File: config.mk
export PLATFORM = ihp-sg13g2
export DESIGN_NAME = inst_fetch_ctrl
export DESIGN_NICKNAME = d
export VERILOG_FILES = /design/src/rtl/inst_fetch_ctrl.sv
export SDC_FILE = /design/constraint.sdc
export NUM_CORES = 1
export LEC_CHECK = 0
export ABC_AREA = 0
export BUFFER_PORTS_ARGS = -buffer_cell sg13g2_buf_4
export CORE_ASPECT_RATIO = 1.5
export CORE_MARGIN = 18
export CORE_UTILIZATION = 41
export CTS_CLUSTER_DIAMETER = 200
export DETAILED_ROUTE_END_ITERATION = 10
export PLACE_DENSITY_LB_ADDON = 0.25
export SLEW_MARGIN = 20
export SYNTH_ARGS = -nofsm -noshare
export SYNTH_HDL_FRONTEND = slang
export SYNTH_SLANG_ARGS = --single-unit
File: constraint.sdc
create_clock -name clk -period 2 [get_ports clk]
set_clock_uncertainty 0.05 [all_clocks]
set_input_delay 0.4 -clock clk [delete_from_list [all_inputs] [get_ports clk]]
set_output_delay 0.4 -clock clk [all_outputs]
set_load 0.01 [all_outputs]
File: src/rtl/inst_fetch_ctrl.sv
// inst_fetch_ctrl
//   Instruction fetch controller. It holds the program counter, drives the
//   instruction ROM and registers the returned word into the IF/ID stage.
//   It supports stalls, taken-branch redirects (including branches that
//   arrive while stalled), flush redirects, and a sticky fault for
//   misaligned or out-of-range fetch addresses.
//
// Parameters
//   RESET_PC    first fetch address after reset
//   ROM_WORDS   instruction ROM depth in 32-bit words
//
// Ports
//   clk          rising-edge clock
//   rst          synchronous active-high reset
//   stall        hold pc and the IF/ID register
//   branch_flag  taken-branch request from ID
//   branch_addr  target of that branch
//   flush        exception/flush redirect request
//   new_pc       target of that flush
//   rom_ce       ROM chip enable
//   rom_addr     ROM byte address (the current pc)
//   rom_inst     combinational ROM read data for rom_addr
//   if_pc        IF/ID: pc of the delivered instruction
//   if_inst      IF/ID: delivered instruction word
//   if_valid     IF/ID: instruction is valid
//   fault        sticky fetch-address fault
//   fetch_cnt    number of valid instructions delivered (wraps)

module inst_fetch_ctrl #(
  parameter logic [31:0] RESET_PC  = 32'h0000_0000,
  parameter int          ROM_WORDS = 128
) (
  input  logic        clk,
  input  logic        rst,
  input  logic        stall,
  input  logic        branch_flag,
  input  logic [31:0] branch_addr,
  input  logic        flush,
  input  logic [31:0] new_pc,
  output logic        rom_ce,
  output logic [31:0] rom_addr,
  input  logic [31:0] rom_inst,
  output logic [31:0] if_pc,
  output logic [31:0] if_inst,
  output logic        if_valid,
  output logic        fault,
  output logic [31:0] fetch_cnt
);

  localparam logic [1:0] S_IDLE  = 2'd0;
  localparam logic [1:0] S_RUN   = 2'd1;
  localparam logic [1:0] S_FAULT = 2'd2;

  localparam logic [31:0] ROM_WORDS_U = ROM_WORDS;

  logic [1:0]  state;
  logic [31:0] pc;
  logic        pend_valid;
  logic [31:0] pend_addr;
  logic        pc_bad;

  // The pc is unusable if it is not word aligned or points past the ROM.
  assign pc_bad = (pc[1:0] != 2'b00) || ({2'b00, pc[31:2]} >= ROM_WORDS_U);

  // The ROM is only enabled while actively fetching; the address is the pc.
  assign rom_ce   = (state == S_RUN);
  assign rom_addr = pc;

  // Per-edge priority: rst, flush, then state-specific behaviour. Within
  // S_RUN a bad pc takes precedence over stall/branch because the word at
  // that address can never be delivered.
  always_ff @(posedge clk) begin
    if (rst) begin
      state      <= S_IDLE;
      pc         <= RESET_PC;
      if_pc      <= 32'h0;
      if_inst    <= 32'h0;
      if_valid   <= 1'b0;
      fault      <= 1'b0;
      pend_valid <= 1'b0;
      pend_addr  <= 32'h0;
      fetch_cnt  <= 32'h0;
    end else if (flush) begin
      state      <= S_RUN;
      pc         <= new_pc;
      if_valid   <= 1'b0;
      if_inst    <= 32'h0;
      pend_valid <= 1'b0;
      fault      <= 1'b0;
    end else begin
      case (state)
        S_IDLE: begin
          state <= S_RUN;
          pc    <= RESET_PC;
        end
        S_RUN: begin
          if (pc_bad) begin
            state      <= S_FAULT;
            fault      <= 1'b1;
            if_valid   <= 1'b0;
            pend_valid <= 1'b0;
          end else if (stall) begin
            // Remember the branch so it is not lost; the latest one wins.
            if (branch_flag) begin
              pend_valid <= 1'b1;
              pend_addr  <= branch_addr;
            end
          end else if (branch_flag) begin
            // A fresh branch supersedes any branch remembered from a stall.
            pc         <= branch_addr;
            if_valid   <= 1'b0;
            if_inst    <= 32'h0;
            pend_valid <= 1'b0;
          end else if (pend_valid) begin
            pc         <= pend_addr;
            if_valid   <= 1'b0;
            if_inst    <= 32'h0;
            pend_valid <= 1'b0;
          end else begin
            if_inst   <= rom_inst;
            if_pc     <= pc;
            if_valid  <= 1'b1;
            pc        <= pc + 32'd4;
            fetch_cnt <= fetch_cnt + 32'd1;
          end
        end
        S_FAULT: begin
          if_valid <= 1'b0;
          fault    <= 1'b1;
        end
        default: begin
          state <= S_IDLE;
          pc    <= RESET_PC;
        end
      endcase
    end
  end

endmodule
==> results of run 1 <==
power by group through the flow:
stage | sequential, mW | combinational, mW | clock, mW
2_1_floorplan | 4.59 | 0.258 | 0
3_3_place_gp | 4.59 | 0.521 | 0
3_5_place_dp | 4.60 | 0.525 | 0
4_1_cts | 4.56 | 0.527 | 3.52
5_1_grt | 4.56 | 0.585 | 3.67
6_report | 4.56 | 0.532 | 3.47
kinds of logic after synthesis:
group	Yosys count	synth area share, %
xor+xnor	33	3.08
other cells	1	0.0467
flops	165	52.0
mux	1	0.117
compound gates	206	13.2
simple gates	466	25.8
buf+inv	118	5.64
sequential cells by signal, indices dropped and copies added, names as in the netlist:
name / cells
pend_valid: 1
fetch_cnt: 32
pend_addr: 32
fault: 1
if_pc: 32
if_valid: 1
rom_addr: 32
if_inst: 32
state: 2
per-layer routing:
layer	wire (µm)	share of wire, %
Metal4	1740	4.4
Metal5	30	0.076
Metal3	16900	43
Metal2	20600	52
stage by stage:
step | hold WS [ns] | cells | setup WS (ns) | total power [mW] | utilization [%]
global route | 0.117 | 1460 | 0.0252 | 8.81 | 58.8
CTS | 0.128 | 1460 | 0.118 | 8.61 | 58.7
finish | 0.152 | 1460 | 0.230 | 8.57 | 58.8
floorplan | 0.228 | 1154 | 0.374 | 4.84 | -
detailed placement | 0.218 | 1406 | 0.134 | 5.12 | 54.6
global placement | 0.217 | 1406 | 0.174 | 5.12 | 54.6
critical path, cell delays in order (launching register included):
cell,delay (ns)
dfrbpq_1,0.19
nor4_1,0.26
nand3_1,0.11
buf_1,0.14
nor3_1,0.12
buf_2,0.17
buf_1,0.13
nand3_1,0.21
or3_1,0.18
a21oi_1,0.08
synthesized netlist by cell type (all sizes together), types with 12 or more instances:
cell type  number
a21o           13
a21oi          74
a221oi         18
a22oi          22
and2           37
and4           12
buf            96
dfrbpq        165
inv            22
nand2         217
nand3          25
nand4          24
nor2           44
nor2b          43
nor3           19
o21ai          79
xor2           26
worst min-delay path by stage:
stage                          from             to  slack (ns)
floorplan             pend_addr[18]  pend_addr[18]        0.23
global placement           if_pc[9]       if_pc[9]        0.22
detailed placement        if_pc[26]      if_pc[26]        0.22
CTS                 branch_addr[16]  pend_addr[16]        0.13
global route        branch_addr[13]  pend_addr[13]        0.12
finish              branch_addr[16]  pend_addr[16]        0.15
cell type report:
type	count	area (µm²)
timing repair buffer	348	4300
fill	2027	15300
sequential	165	8080
tie	165	1200
clock inverter	5	27.2
clock buffer	49	1500
multi-input combinational	706	6580
inverter	22	125
==> results.ini, run 1 <==
[clock_tree]
clk_latency_ns = 0.38
ctsHoldBuffers = 0
clk_pin_slew_worst_paths_ns = 0.03
cts-root-buf = buf_8
h-tree-depth = 5
cts_setup_buffers = 0
cts_resized = 0
cts_tree = done
numCtsBuffers = 49
ctsLongestPathBuffers = 3
cts.sink_count = 165

[floorplan]
tapCellCount = 0
fp.dieW_um = 195
io_pins = 232
placementRows = 62
core-area_mm2 = 0.0371
die_h_um = 274
start_util_pct = 41.9
die-area_mm2 = 0.0535

[setup_path]
cp_max_fo = 7
crit_type = flop to flop
r2r_end = fetch_cnt[29]
reg2reg_depth = 9
worstPathArrival_ns = 1.96
timing.rr.start = rom_addr[28]
regToRegSetupSlack_ns = 0.23
crit_start = rom_addr[28]
endpoint_kind = flop
critical_path_required_ns = 2.19
worstSetupStartpointType = flop
endpoint = fetch_cnt[29]

[yosys]
synth_cell_types = 33
synth-main-ff-cell = dfrbpq_1
yosysWarnings = 1
avgSynthCellArea_um2 = 15.7
synthesis.instances = 990
yosys.area.top_type = dfrbpq_1
postSynthRegisterBits = 165
synthTopCellsByArea = dfrbpq_1, nand2_1, o21ai_1, a21oi_1, buf_1
synth_seq_area_share_pct = 52.0
synth_top_area_share_pct = 52.0
syn_area_mm2 = 0.0155

[sta]
setup_viol = 0
fin_setup_tns_ns = 0
hold_viol = 0
post-route-period-util_pct = 88.5
maxSlewViolCount = 0
period_needed_ns = 1.77
timing.fmax_mhz = 565
rsz0062_at_grt = no
drv_fanout = 1
relSlewSlack_pct = 85.6
worst_pin_slew_ns = 0.360

[detailed_routing]
drt-initial-drc-count = 434
wl_per_cell_um = 26.9
drcViolationCount = 0
ant_nets = 0
dr.pass1.iters = 4
viasPerCell = 5.52
vias = 8053
wl_um = 39200

[power_and_ir_drop]
internal_power_mw = 7.13
p_sw_mw = 1.43
swShare_pct = 16.7
power.density_mw_per_mm2 = 393
clkPwrFrac_pct = 40.6
peakVddDrop_mv = 8.12
p_comb_share_pct = 6.2
seqPwrFrac_pct = 53.2
p_leak_nw = 1100

[worst_hold_path]
hp-class = primary input to flop
min_path_cells = 3

[global_routing]
grt_max_degree = 17
grt_pass1_wl_um = 59000
grt.overflow.total = 0
groute.layer.metal4.usage_pct = 0.418
grt_use_metal2_pct = 24.6
grt.busiest_layer = Metal2
grt_use_total_pct = 9.68
use_metal3_pct = 14.8
grt_pass1_vias = 8235
antenna_found_initial = 0

[final_layout]
final_common_cell = buf_4
nNetsFinal = 1558
n_antenna_cell = 0
drive_above_1_share_pct = 21.0
layout_common_cells = buf_4, nand2_1, dfrbpq_1, tiehi, buf_1
postLayoutCellArea_mm2 = 0.0218
area_growth_pct = 40.4

[outcome]
violations = fanout limit
status = finished with violations

[place]
placed_area_mm2 = 0.0203
hpwlAfterDp_um = 31800
numPortBuffers = 231
gp_congestion = 0.555

[flow_run]
cap_violations = 0

Note: power is estimated with default switching activity, not from simulation.
==> run 2: changes to the inputs <==
- ABC_AREA: 0 -> 1
==> results.ini, run 2 <==
[outcome]
status = finished with violations
violations = fanout limit, setup timing

[global_routing]
grt_max_degree = 17  ; unchanged
grt_use_total_pct = 9.51  ; -0.17 points
grt_pass1_vias = 8174  ; -0.74%
antenna_found_initial = 0  ; unchanged
grt.overflow.total = 0  ; unchanged
grt_pass1_wl_um = 55700  ; -5.7%

[sta]
drv_fanout = 1  ; unchanged
worst_pin_slew_ns = 0.285  ; -0.0750 ns
period_needed_ns = 2.11  ; +0.339 ns
setup_viol = 11  ; +11
setup_ws_ns = -0.108  ; -0.339 ns
maxSlewViolCount = 0  ; unchanged
rsz0062_at_grt = yes
relSlewSlack_pct = 88.6  ; +3.0 points
timing.fmax_mhz = 474  ; -16%
hold_viol = 0  ; unchanged
post-route-period-util_pct = 105  ; +17 points

[place]
gp_congestion = 0.564  ; +1.7%
hpwlAfterDp_um = 29600  ; -6.8%
placed_area_mm2 = 0.0201  ; -0.72%
numPortBuffers = 231  ; unchanged

[yosys]
yosysWarnings = 1  ; unchanged
synth_commonest_cells = dfrbpq_1, nand2_1, a21oi_1
synthTopCellsByArea = dfrbpq_1, a21oi_1, nand2_1, o21ai_1, inv_1
synth_cell_types = 32  ; -3.0%
yosysMostFrequentCell = dfrbpq_1
synth_comb_area_leader = simple AND/OR/NAND/NOR gates
yosys.area_share.simple_pct = 18.7  ; -7.2 points
yosys.area.top_type = dfrbpq_1
synth_mux_area_share_pct = 0  ; -0.12 points
synth-main-ff-cell = dfrbpq_1
synthXorXnorAreaFrac_pct = 1.09  ; -2.0 points
syn_area_mm2 = 0.0147  ; -5.4%
postSynthRegisterBits = 165  ; unchanged
synth_compound_area_share_pct = 17.8  ; +4.6 points
avgSynthCellArea_um2 = 16.2  ; +3.1%
synth_seq_area_share_pct = 55.0  ; +3.0 points
synth_top_area_share_pct = 55.0  ; +3.0 points
synthesis.instances = 909  ; -8.2%

[detailed_routing]
drt-initial-drc-count = 440  ; +1.4%
viasPerCell = 5.27  ; -4.5%
dr.pass1.iters = 4  ; unchanged
drcViolationCount = 0  ; unchanged
wl_um = 36800  ; -6.2%
wl_per_cell_um = 24.5  ; -8.7%
ant_nets = 0  ; unchanged
vias = 7908  ; -1.8%

[final_layout]
postLayoutCellArea_mm2 = 0.0221  ; +1.2%
area_growth_pct = 50.2
n_antenna_cell = 0  ; unchanged
final_common_cell = buf_4
final_util_pct = 62.2  ; +3.4 points
drive_above_1_share_pct = 26.4  ; +5.4 points
nNetsFinal = 1593  ; +2.2%
layout_common_cells = buf_4, buf_1, tiehi
fill_cells = 1886  ; -7.0%

[clock_tree]
ctsHoldBuffers = 0  ; unchanged
cts_tree = done
clk_latency_ns = 0.37  ; about the same
cts-root-buf = buf_8
h-tree-depth = 5  ; unchanged
ctsLongestPathBuffers = 3  ; unchanged
clk_pin_slew_worst_paths_ns = 0.03  ; about the same
cts.sink_count = 165  ; unchanged
numCtsBuffers = 49  ; unchanged

[floorplan]
core-area_mm2 = 0.0355  ; -4.3%
tapCellCount = 0  ; unchanged
io_pins = 232  ; unchanged
start_util_pct = 41.4  ; -0.47 points
die_h_um = 268  ; -2.4%
die-area_mm2 = 0.0511  ; -4.5%
placementRows = 61  ; -1.6%
fp.dieW_um = 191  ; -2.2%

[setup_path]
path_common_cell = nand2_2
worstPathBufferInverterCount = 2  ; -1
critical_path_required_ns = 2.19  ; about the same
crit_type = flop to flop
worstSetupStartpointType = flop
cp_max_fo = 2  ; -5
regToRegSetupSlack_ns = -0.11  ; -0.34 ns
endpoint_kind = flop
worstPathArrival_ns = 2.29  ; +0.33 ns
path_cells = nor4_2 > nand3_1 > nor3_2 > nand2_2 > nor2_2 > nand2_2 > nor3_2 > and2_1 > nand2_2 > nor2b_2 > nand2_2 > nor2b_2 > nand2_2 > nor3_2 > nand2_2 > buf_1 > buf_2 > nor2_2 > nor2_1 > nor3_1
slowest_delay_ns = 0.19  ; -0.07 ns
cp_slowest_cell = dfrbpq_2
cp_top_family = simple AND/OR/NAND/NOR gates

[power_and_ir_drop]
p_total_mw = 8.70  ; +1.6%
power.density_mw_per_mm2 = 394  ; +0.34%
peakVddDrop_mv = 6.03  ; -26%
p_leak_nw = 990  ; -9.7%
seqPwrFrac_pct = 52.6  ; -0.6 points
swShare_pct = 16.8  ; +0.051 points
p_sw_mw = 1.46  ; +1.9%
p_comb_share_pct = 6.9  ; +0.7 points
clkPwrFrac_pct = 40.5  ; about the same
internal_power_mw = 7.24  ; +1.5%

[worst_hold_path]
hp-class = primary input to flop

[flow_run]
cap_violations = 0  ; unchanged

## run 2: changes by cell type in the layout (fill, tap and decap cells not counted), moves of 19 or more
cell,before,now
a21oi_1,73,117
and2_1,37,3
and3_1,5,27
buf_1,98,173
dfrbpq_1,165,145
dfrbpq_2,0,20
inv_1,26,93
nand2_1,217,120
nand2_2,0,19
nor2b_1,43,3
xor2_1,26,2
## run 2: metal layers
metal / vias up / GRT usage (%) / wire, µm
Metal4: 4 / 0.310 / 1300
Metal1: 4249 / - / -
Metal5: - / 0 / 17
Metal3: 185 / 14.8 / 16100
Metal2: 3470 / 23.9 / 19400
## run 2: what timing repair did
item	in CTS	in global routing
resized for setup	11	40
pin swaps	15	17
cloned	0	0
endpoints found under the hold margin	0	0
setup buffers	18	16
endpoints found under the setup margin	20	57
## run 2: final cells by class
| class | instances | area [µm²] | area share [%] |
|---|---|---|---|
| flip-flops and latches | 165 | 8120 | 36.8 |
| multi-input cells | 589 | 5730 | 25.9 |
| repair buffers | 427 | 4930 | 22.3 |
| clock buffers | 55 | 1550 | 7.01 |
| tie cells | 165 | 1200 | 5.42 |
| inverters | 95 | 530 | 2.40 |
| clock inverters | 5 | 27.2 | 0.123 |
## run 2: logic make-up (layout without fill, tap and decap cells)
logic type,count (synthesis),count (layout)
buf+inv,154,582
other cells,1,165
compound gates,264,264
simple gates,314,314
xor+xnor,11,11
flops,165,165
## run 2: worst paths after layout
path / from / to / cells after the start
setup reg to reg: rom_addr[28] / fetch_cnt[19] / 20
hold reg to reg: if_pc[28] / if_pc[28] / 1
hold / removal: branch_addr[18] / pend_addr[18] / 3
setup / recovery: rom_addr[28] / fetch_cnt[19] / 20
## run 2: power groups by stage
stage | registers [mW] | logic (mW) | clock network, mW
finish | 4.58 | 0.599 | 3.52
global route | 4.58 | 0.658 | 3.74
global placement | 4.62 | 0.576 | 0
detailed placement | 4.62 | 0.581 | 0
CTS | 4.58 | 0.585 | 3.58
floorplan | 4.64 | 0.247 | 0
## run 2: through the flow
stage | setup TNS (ns) | cells | setup WS, ns | hold WS (ns)
2_1_floorplan | -0.478 | 1073 | -0.129 | 0.229
6_report | -0.681 | 1501 | -0.108 | 0.144
3_5_place_dp | -1.18 | 1417 | -0.130 | 0.229
3_3_place_gp | -0.391 | 1416 | -0.0708 | 0.226
5_1_grt | -3.61 | 1501 | -0.307 | 0.101
4_1_cts | -0.531 | 1495 | -0.0962 | 0.112
## run 2: tightest hold or removal path: stages
cell	delay, ns
buf_4	0.06
inv_1	0.03
a21oi_1	0.05
==> run 3: changes to the inputs <==
--- a/config.mk
+++ b/config.mk
@@ -11,4 +11,5 @@
 export CORE_MARGIN = 18
 export CORE_UTILIZATION = 41
+export CTS_BUF_LIST = sg13g2_buf_4 sg13g2_buf_8 sg13g2_buf_16
 export CTS_CLUSTER_DIAMETER = 200
 export DETAILED_ROUTE_END_ITERATION = 10
==> constraint.sdc (replaced) <==
create_clock -name clk -period 2 [get_ports clk]
set_clock_uncertainty 0.05 [all_clocks]
set_input_delay 0.2 -clock clk [delete_from_list [all_inputs] [get_ports clk]]
set_output_delay 0.2 -clock clk [all_outputs]
set_load 0.01 [all_outputs]
==> results.ini, run 3 (same netlist as run 2, synthesis figures left out) <==
[outcome]
status = finished with violations
violations = fanout limit, setup timing

[sta]
worst_pin_slew_ns = 0.442  ; +0.157 ns
period_needed_ns = 2.23  ; +0.119 ns
setup_ws_ns = -0.228  ; -0.119 ns
timing.fmax_mhz = 449  ; -5.4%
rsz0062_at_grt = yes
maxSlewViolCount = 0  ; unchanged
drv_fanout = 1  ; unchanged
hold_viol = 0  ; unchanged
fin_setup_tns_ns = -1.47  ; -0.788 ns
post-route-period-util_pct = 111  ; +6.0 points
setup_viol = 13  ; +2
relSlewSlack_pct = 82.4  ; -6.3 points

[clock_tree]
ctsLongestPathBuffers = 3  ; unchanged
cts_tree = done
numCtsBuffers = 49  ; unchanged
clk_latency_ns = 0.38  ; about the same
cts-root-buf = buf_8
clk_pin_slew_worst_paths_ns = 0.03  ; about the same
h-tree-depth = 5  ; unchanged
cts.sink_count = 165  ; unchanged

[detailed_routing]
wl_per_cell_um = 24.2  ; -1.4%
drcViolationCount = 0  ; unchanged
drt-initial-drc-count = 485  ; +10%
dr.pass1.iters = 5  ; +1
vias = 8488  ; +7.3%
wl_um = 38700  ; +5.1%
viasPerCell = 5.31  ; +0.69%
ant_nets = 0  ; unchanged

[global_routing]
grt_max_degree = 17  ; unchanged
grt.overflow.total = 0  ; unchanged
grt_pass1_vias = 8510  ; +4.1%
grt_use_total_pct = 9.94  ; +0.43 points
antenna_found_initial = 0  ; unchanged
grt_pass1_wl_um = 58500  ; +5.0%

[power_and_ir_drop]
p_comb_share_pct = 8.0  ; +1.1 points
p_sw_mw = 1.47  ; +0.83%
swShare_pct = 16.8  ; about the same
peakVddDrop_mv = 6.37  ; +5.7%
power.density_mw_per_mm2 = 372  ; -5.5%
p_leak_nw = 942  ; -4.9%
p_total_mw = 8.77  ; +0.78%
internal_power_mw = 7.30  ; +0.77%
seqPwrFrac_pct = 52.3  ; -0.3 points
clkPwrFrac_pct = 39.8  ; -0.7 points

[floorplan]
die_h_um = 268  ; unchanged
io_pins = 232  ; unchanged
core-area_mm2 = 0.0355  ; unchanged
fp.dieW_um = 191  ; unchanged
die-area_mm2 = 0.0511  ; unchanged
start_util_pct = 41.4  ; unchanged
tapCellCount = 0  ; unchanged
placementRows = 61  ; unchanged

[final_layout]
n_antenna_cell = 0  ; unchanged
fill_cells = 1717  ; -9.0%
final_common_cell = buf_4
drive_above_1_share_pct = 26.0  ; -0.45 points
area_growth_pct = 60.2
ff_latch_area_mm2 = 0.00812  ; about the same
fin_cells = 1600  ; +6.6%
multi_input_area_mm2 = 0.00579  ; +1.1%
layout_common_cells = buf_4, buf_1, tiehi
nNetsFinal = 1692  ; +6.2%

[setup_path]
worstSetupStartpointType = flop
crit_type = flop to flop
reg2reg_depth = 22  ; +10%
worstPathArrival_ns = 2.42  ; +0.13 ns
critical_path_required_ns = 2.19  ; about the same
cp_max_fo = 2  ; unchanged
endpoint_kind = flop

[place]
place_inst = 1422  ; +0.35%
hpwlAfterDp_um = 29500  ; -0.39%
gp_congestion = 0.564  ; -0.12%
numPortBuffers = 231  ; unchanged
dpl_worst_slack_ns = -0.140  ; -0.00967 ns

[worst_hold_path]
min_path_cells = 3  ; unchanged
hp-class = primary input to flop

[flow_run]
cap_violations = 0  ; unchanged

[run 3: cell type report]
cell class | instances | area share, %
clock buffers | 49 | 6.39
clock inverters | 11 | 0.254
inverters | 95 | 2.28
multi-input cells | 589 | 24.6
flip-flops and latches | 165 | 34.5
tie cells | 165 | 5.08
repair buffers | 526 | 27.0
[run 3: power by group through the flow]
| stage | sequential, mW | combinational [mW] | clock, mW |
|---|---|---|---|
| 3_3_place_gp | 4.62 | 0.573 | 0 |
| 6_report | 4.58 | 0.699 | 3.49 |
| 3_5_place_dp | 4.62 | 0.575 | 0 |
| 4_1_cts | 4.58 | 0.675 | 3.54 |
| 5_1_grt | 4.58 | 0.762 | 3.70 |
| 2_1_floorplan | 4.64 | 0.247 | 0 |
[run 3: worst max-delay path, stage by stage (launching register included)]
cell	delay, ns
dfrbpq_2	0.18
nand2_1	0.06
nor2_2	0.07
buf_1	0.09
buf_1	0.09
buf_1	0.08
buf_1	0.09
buf_1	0.07
buf_1	0.06
nand2_1	0.11
nor3_2	0.13
and2_1	0.13
nand2_2	0.06
nor2b_2	0.07
nand2_2	0.06
nor2b_2	0.07
nand2_2	0.08
nor3_2	0.11
nand2_2	0.10
nor3_2	0.11
buf_2	0.11
nor2_1	0.03
nor3_1	0.08
[run 3: final timing paths]
path         slack, ns             to    startpoint
max              -0.23  fetch_cnt[20]  fetch_cnt[7]
min reg2reg       0.23       if_pc[0]      if_pc[0]
max reg2reg      -0.23  fetch_cnt[20]  fetch_cnt[7]
min               0.03   rom_addr[23]    new_pc[23]
[run 3: metrics by stage]
| step | hold slack [ns] | util, % | cell area (µm²) |
|---|---|---|---|
| 6_report | 0.0294 | 66.3 | 23600 |
| 4_1_cts | 0.00272 | 65.2 | 23200 |
| 2_1_floorplan | 0.229 | - | 16000 |
| 3_3_place_gp | 0.226 | 56.7 | 20200 |
| 5_1_grt | 0.0117 | 66.3 | 23600 |
| 3_5_place_dp | 0.229 | 56.7 | 20200 |
[run 3: routing by layer]
layer,wire (µm),track usage [%],vias up
Metal2,20400,25.6,3770
Metal1,-,-,4440
Metal3,16400,14.9,276
Metal4,1900,0.499,2
Metal5,6,0,-
[run 3: what timing repair did]
item	in CTS	in global routing
hold buffers	72	2
pin swaps	12	16
setup endpoints to repair	22	86
resized for setup	21	56
setup buffers	27	32
endpoints found under the hold margin	74	2
